==> src/rtl/fios_serial_pkg.sv <==
// Shared types and width helpers for the serial FIOS Montgomery multiplier.
package fios_serial_pkg;

    typedef enum logic [2:0] {
        IDLE,
        LOAD,
        CALC,
        SUB,
        OUT
    } state_e;

    // Counter wide enough to hold 0..s (inner loop runs one past the last word)
    function automatic int cnt_w(input int s);
        return (s < 1) ? 1 : $clog2(s + 1);
    endfunction

    // Index into an s-entry word array
    function automatic int idx_w(input int s);
        return (s <= 1) ? 1 : $clog2(s);
    endfunction

    function automatic int carry_w(input int w);
        return w + 2;
    endfunction

    function automatic int x_w(input int w);
        return 2 * w + 2;
    endfunction

endpackage

==> src/rtl/fios_mac_word.sv <==
// Single FIOS word step: x = t + a*b + m*p + carry, with m generated on the j=0 step.
module fios_mac_word
    import fios_serial_pkg::*;
#(
    parameter int W = 17
) (
    input  logic         j0_i,
    input  logic [W-1:0] t_i,
    input  logic [W-1:0] a_i,
    input  logic [W-1:0] b_i,
    input  logic [W-1:0] p_i,
    input  logic [W-1:0] m_i,
    input  logic [W-1:0] p_prime_0_i,
    input  logic [W+1:0] carry_i,
    output logic [W-1:0] x_lo_o,
    output logic [W+1:0] carry_o,
    output logic [W-1:0] m_o
);
    localparam int XW = x_w(W);

    logic [W-1:0]  u_lo;
    logic [W-1:0]  m_new;
    logic [W-1:0]  m_sel;
    logic [W+1:0]  carry_eff;
    logic [XW-1:0] x;

    // The first word of a row starts a fresh carry chain, so any stale carry is dropped.
    always_comb begin
        u_lo      = t_i + a_i * b_i;
        m_new     = u_lo * p_prime_0_i;
        m_sel     = j0_i ? m_new : m_i;
        carry_eff = j0_i ? '0 : carry_i;
        x         = XW'(t_i) + XW'(a_i) * XW'(b_i) + XW'(m_sel) * XW'(p_i) + XW'(carry_eff);
    end

    assign x_lo_o  = x[W-1:0];
    assign carry_o = x[XW-1:W];
    assign m_o     = m_sel;

endmodule

==> src/rtl/fios_mm_serial.sv <==
// Word-serial FIOS Montgomery multiplier: res = a*b*R^-1 mod p, R = 2^(W*S).
module fios_mm_serial
    import fios_serial_pkg::*;
#(
    parameter int W         = 17,
    parameter int S         = 8,
    parameter int FINAL_SUB = 1
) (
    input  logic         clock_i,
    input  logic         reset_i,
    input  logic         start_i,
    input  logic [W-1:0] p_prime_0_i,
    input  logic         in_valid_i,
    output logic         in_ready_o,
    input  logic [W-1:0] a_i,
    input  logic [W-1:0] b_i,
    input  logic [W-1:0] p_i,
    output logic         busy_o,
    output logic         out_valid_o,
    input  logic         out_ready_i,
    output logic [W-1:0] res_o,
    output logic         out_last_o
);
    localparam int CW = cnt_w(S);
    localparam int IW = idx_w(S);
    localparam logic [CW-1:0] J_LAST      = CW'(S);
    localparam logic [CW-1:0] J_LOAD_LAST = CW'(S - 1);
    localparam logic [IW-1:0] K_LAST      = IW'(S - 1);

    state_e state_q, state_d;

    logic [CW-1:0] j_q;
    logic [IW-1:0] i_q;
    logic [IW-1:0] k_q;
    logic [W-1:0]  a_q [S];
    logic [W-1:0]  b_q [S];
    logic [W-1:0]  p_q [S];
    logic [W-1:0]  d_q [S];
    logic [W-1:0]  t_q [S+1];
    logic [W-1:0]  pp0_q;
    logic [W-1:0]  m_q;
    logic [W+1:0]  carry_q;
    logic          borrow_q;
    logic          use_d_q;

    logic [IW-1:0] j_idx;
    logic [CW-1:0] j_prev;
    logic          j_first;
    logic          j_last;
    logic [W-1:0]  mac_a;
    logic [W-1:0]  mac_p;
    logic [W-1:0]  mac_lo;
    logic [W+1:0]  mac_carry;
    logic [W-1:0]  mac_m;
    logic [W:0]    sub_diff;
    logic [W-1:0]  res_word;

    assign j_idx   = IW'(j_q);
    assign j_prev  = j_q - CW'(1);
    assign j_first = (j_q == '0);
    assign j_last  = (j_q == J_LAST);

    // The closing step of each row only folds the carry into t[S]; operands are zeroed.
    assign mac_a = j_last ? '0 : a_q[j_idx];
    assign mac_p = j_last ? '0 : p_q[j_idx];

    fios_mac_word #(.W(W)) u_mac (
        .j0_i        (j_first),
        .t_i         (t_q[j_q]),
        .a_i         (mac_a),
        .b_i         (b_q[i_q]),
        .p_i         (mac_p),
        .m_i         (m_q),
        .p_prime_0_i (pp0_q),
        .carry_i     (carry_q),
        .x_lo_o      (mac_lo),
        .carry_o     (mac_carry),
        .m_o         (mac_m)
    );

    assign sub_diff = {1'b0, t_q[CW'(k_q)]} - {1'b0, p_q[k_q]} - {{W{1'b0}}, borrow_q};
    assign res_word = use_d_q ? d_q[k_q] : t_q[CW'(k_q)];

    always_ff @(posedge clock_i) begin
        if (reset_i) state_q <= IDLE;
        else         state_q <= state_d;
    end

    always_comb begin
        state_d = state_q;
        case (state_q)
            IDLE: if (start_i) state_d = LOAD;
            LOAD: if (in_valid_i && j_q == J_LOAD_LAST) state_d = CALC;
            CALC: if (j_last && i_q == K_LAST) state_d = (FINAL_SUB != 0) ? SUB : OUT;
            SUB:  if (k_q == K_LAST) state_d = OUT;
            OUT:  if (out_ready_i && k_q == K_LAST) state_d = IDLE;
            default: state_d = IDLE;
        endcase
    end

    always_ff @(posedge clock_i) begin
        if (reset_i) begin
            j_q      <= '0;
            i_q      <= '0;
            k_q      <= '0;
            borrow_q <= 1'b0;
            use_d_q  <= 1'b0;
            for (int n = 0; n <= S; n++) t_q[n] <= '0;
        end else begin
            case (state_q)
                IDLE: begin
                    if (start_i) begin
                        pp0_q <= p_prime_0_i;
                        j_q   <= '0;
                    end
                end
                LOAD: begin
                    if (in_valid_i) begin
                        a_q[j_idx] <= a_i;
                        b_q[j_idx] <= b_i;
                        p_q[j_idx] <= p_i;
                        if (j_q == J_LOAD_LAST) begin
                            j_q <= '0;
                            i_q <= '0;
                            for (int n = 0; n <= S; n++) t_q[n] <= '0;
                        end else begin
                            j_q <= j_q + CW'(1);
                        end
                    end
                end
                CALC: begin
                    carry_q <= mac_carry;
                    // Word 0 of a row always reduces to zero; only m is kept from it.
                    if (j_first) m_q <= mac_m;
                    else         t_q[j_prev] <= mac_lo;
                    if (j_last) begin
                        t_q[S]   <= W'(mac_carry);
                        j_q      <= '0;
                        i_q      <= i_q + IW'(1);
                        k_q      <= '0;
                        borrow_q <= 1'b0;
                        use_d_q  <= 1'b0;
                    end else begin
                        j_q <= j_q + CW'(1);
                    end
                end
                SUB: begin
                    d_q[k_q] <= sub_diff[W-1:0];
                    borrow_q <= sub_diff[W];
                    if (k_q == K_LAST) begin
                        use_d_q <= (t_q[S] != '0) || !sub_diff[W];
                        k_q     <= '0;
                    end else begin
                        k_q <= k_q + IW'(1);
                    end
                end
                OUT: begin
                    if (out_ready_i) k_q <= (k_q == K_LAST) ? '0 : k_q + IW'(1);
                end
                default: ;
            endcase
        end
    end

    assign in_ready_o  = (state_q == LOAD);
    assign busy_o      = (state_q != IDLE);
    assign out_valid_o = (state_q == OUT);
    assign out_last_o  = out_valid_o && (k_q == K_LAST);
    assign res_o       = out_valid_o ? res_word : '0;

endmodule

==> config.mk <==
export PLATFORM = asap7
export DESIGN_NAME = fios_mm_serial
export DESIGN_NICKNAME = d
export VERILOG_FILES = /design/src/rtl/fios_serial_pkg.sv /design/src/rtl/fios_mac_word.sv /design/src/rtl/fios_mm_serial.sv
export SDC_FILE = /design/constraint.sdc
export NUM_CORES = 2
export LEC_CHECK = 0
export BUFFER_PORTS_ARGS = -buffer_cell BUFx2_ASAP7_75t_R
export CAP_MARGIN = 15
export CORE_MARGIN = 1.2
export CORE_UTILIZATION = 40
export CORNER = TC
export CTS_CLUSTER_DIAMETER = 50
export DETAILED_ROUTE_END_ITERATION = 12
export GPL_TIMING_DRIVEN = 0
export PLACE_DENSITY_LB_ADDON = 0.15
export SLEW_MARGIN = 0
export SYNTH_ARGS = -nofsm -noshare
export SYNTH_HDL_FRONTEND = slang
export SYNTH_SLANG_ARGS = --single-unit
==> constraint.sdc <==
# times in ps, capacitances in fF
create_clock -name clock_i -period 6780 [get_ports clock_i]
set_clock_uncertainty 10 [all_clocks]
set_input_delay 1356 -clock clock_i [delete_from_list [all_inputs] [get_ports clock_i]]
set_output_delay 1356 -clock clock_i [all_outputs]
set_load 0.5 [all_outputs]
==> results.ini <==
[place]
io_buffer_count = 93
place.gp.congestion = 0.633
dp_hpwl_mm = 24.3

[logic_synthesis]
async_flop_share_pct = 0
ys.warnings.count = 2
ys.flop_type = DFFHQNx1
synth_xor_area_share_pct = 6.52
ys_top_cells_by_area = DFFHQNx1 (26%), FAx1 (12%), NAND2x1 (7.0%)
yosys.area_share.simple_pct = 25.2
synthCells = 8441
ys_seq_area_share_pct = 25.9
syn_area_um2 = 988
avgSynthCellArea_um2 = 0.117
ys_ff_latch = 877
synth_top_area_share_pct = 25.9
synth_comb_area_leader = simple AND/OR/NAND/NOR gates
yosysMostFrequentCell = INVx1
synthesis.nets = 9111
synthAdderAreaFrac_pct = 13.9
yosys.area.top_type = DFFHQNx1
synthTopCellsByCount = INVx1 (1292), DFFHQNx1 (877), NAND2x1 (788)
synth_cell_types = 50
synth_compound_area_share_pct = 18.5

[sta]
setup_viol = 0
fin_crit_sh_pct = 52.4
fin_crit_ps = 3553
worstMarginPinSlew_ps = 217
maxSlewViolCount = 0
hold_viol = 0
rsz0062_at_grt = no
relSlewSlack_pct = 32.1
fmax_mhz = 281
finalSetupTns_ps = 0

[detailed_routing]
vias_per_cell = 8.11
vias = 73700
first_iter_violations = 1576
final_antenna_net_count = 0
firstDrtPassIters = 4
drcViolationCount = 0
wl_per_cell_um = 3.39
drt_wl_total_mm = 30.8

[clock_network]
post_cts.repair.setup_buffers = 0
cts-root-buf = BUFx16f
cts_resized = 0
clk_path_buf_depth = 3
clk_pin_slew_ps = 17
hold_buffers = 0
cts.sinks = 877
clk_latency_ps = 104
htreeDepth = 2
numCtsBuffers = 52
tritoncts = done

[setup_path]
crit_path_start_kind = register
cp_data_arrival_time_ps = 3631
cp.required_ps = 6858
critPathKind = reg -> reg
cp-end-kind = register
crit_slowest_cell = FAx1
cpMostUsedCell = MAJx2
max_stage_delay_ps = 149
crit_fanout = 10

[global_routing]
grt_max_degree = 24
grt_pass1_wl_mm = 43.2
groute.usage.overall_pct = 13.2
grt_overflow_total = 0
grt_pass1_vias = 64600

[finish]
nFillCells = 12800
antenna_cells = 0
drive_above_1_share_pct = 31.3
nets = 9258
area_growth_pct = 5.06

[floorplanning]
die_h_um = 52.1
start_util_pct = 40.3
io_pins = 94
core.rowCount = 183
die_area_um2 = 2720
chipWidth_um = 52.1
core_area_um2 = 2450

[run_status]
outcome = complete, no violations

[hold_path]
hp-class = reg -> reg

[run]
drv_cap = 0

[per-layer routing]
layer,up-vias,wire length (µm),global-route usage (%)
M4,383,3370,4.10
M3,4589,15200,27.5
M7,-,4,0.0182
M5,18,668,1.90
M2,43000,11600,30.8
M6,2,13,0
M1,25700,-,-
[area by class of cell]
cell class,instances,area (µm²),area share (%)
clock inverters,13,2.46,0.237
well taps,458,13.4,1.29
clock buffers,81,27.4,2.64
repair buffers,93,6.78,0.653
flip-flops and latches,877,256,24.6
inverters,1294,56.7,5.46
plain buffers,577,42.8,4.12
multi-input cells,5693,633,61.0
[logic make-up after synthesis]
kind of cell | Yosys count
compound gates | 1765
flops | 877
simple gates | 2813
fa+ha+maj | 713
buf+inv | 1871
xor+xnor | 402
[registers in the layout (all words and copies together) (netlist names), 3 cells and up, named ones only]
signal,flops
carry_q,19
j_q,4
state_q,3
a_q,136
p_q,136
b_q,136
d_q,136
m_q,17
i_q,3
pp0_q,17
k_q,3
t_q,255
[worst paths after layout]
path / slack (ps) / end / startpoint / cells after the start
worst min register to register: 42 / d_q[2][15] / d_q[2][15] / 1
worst min-delay path: 42 / d_q[2][15] / d_q[2][15] / 1
worst max register to register: 3227 / carry_q[17] / register / 89
worst max-delay path: 3227 / carry_q[17] / register / 89
[cells in the final DEF, fill, tap and decap left out, drive strengths merged, types with 298 or more instances in the layout]
cell type / n
INV: 1302
FA: 597
BUF: 751
AND2: 627
AO21: 770
OA211: 463
OR3: 298
NAND2: 789
NOR2: 784
DFFHQN: 877
[worst max-delay path: cells and delay by family (launching register included)]
kind / cells / cell delay, ps
and+or+nand+nor: 8 / 225
AOI/OAI and AO/OA: 7 / 216
buffers and inverters: 30 / 1060
xor gates and xnor gates: 10 / 349
DFF: 1 / 54
adders and majority gates: 34 / 1563
[through the flow]
stage               area (µm²)  instances  hold slack, ps  setup slack, ps  utilization, %
floorplan                  988       8441            40.7             3702               -
global placement          1010       8992            42.0             3267            41.1
detailed placement        1010       8992            42.4             3252            41.1
CTS                       1040       9086            42.6             3252            42.3
global route              1040       9086            43.7             3110            42.3
finish                    1040       9086            41.9             3227            42.3
Power is not shown: default switching activity piles up to over one toggle a cycle in this logic, so the estimate is an artifact.
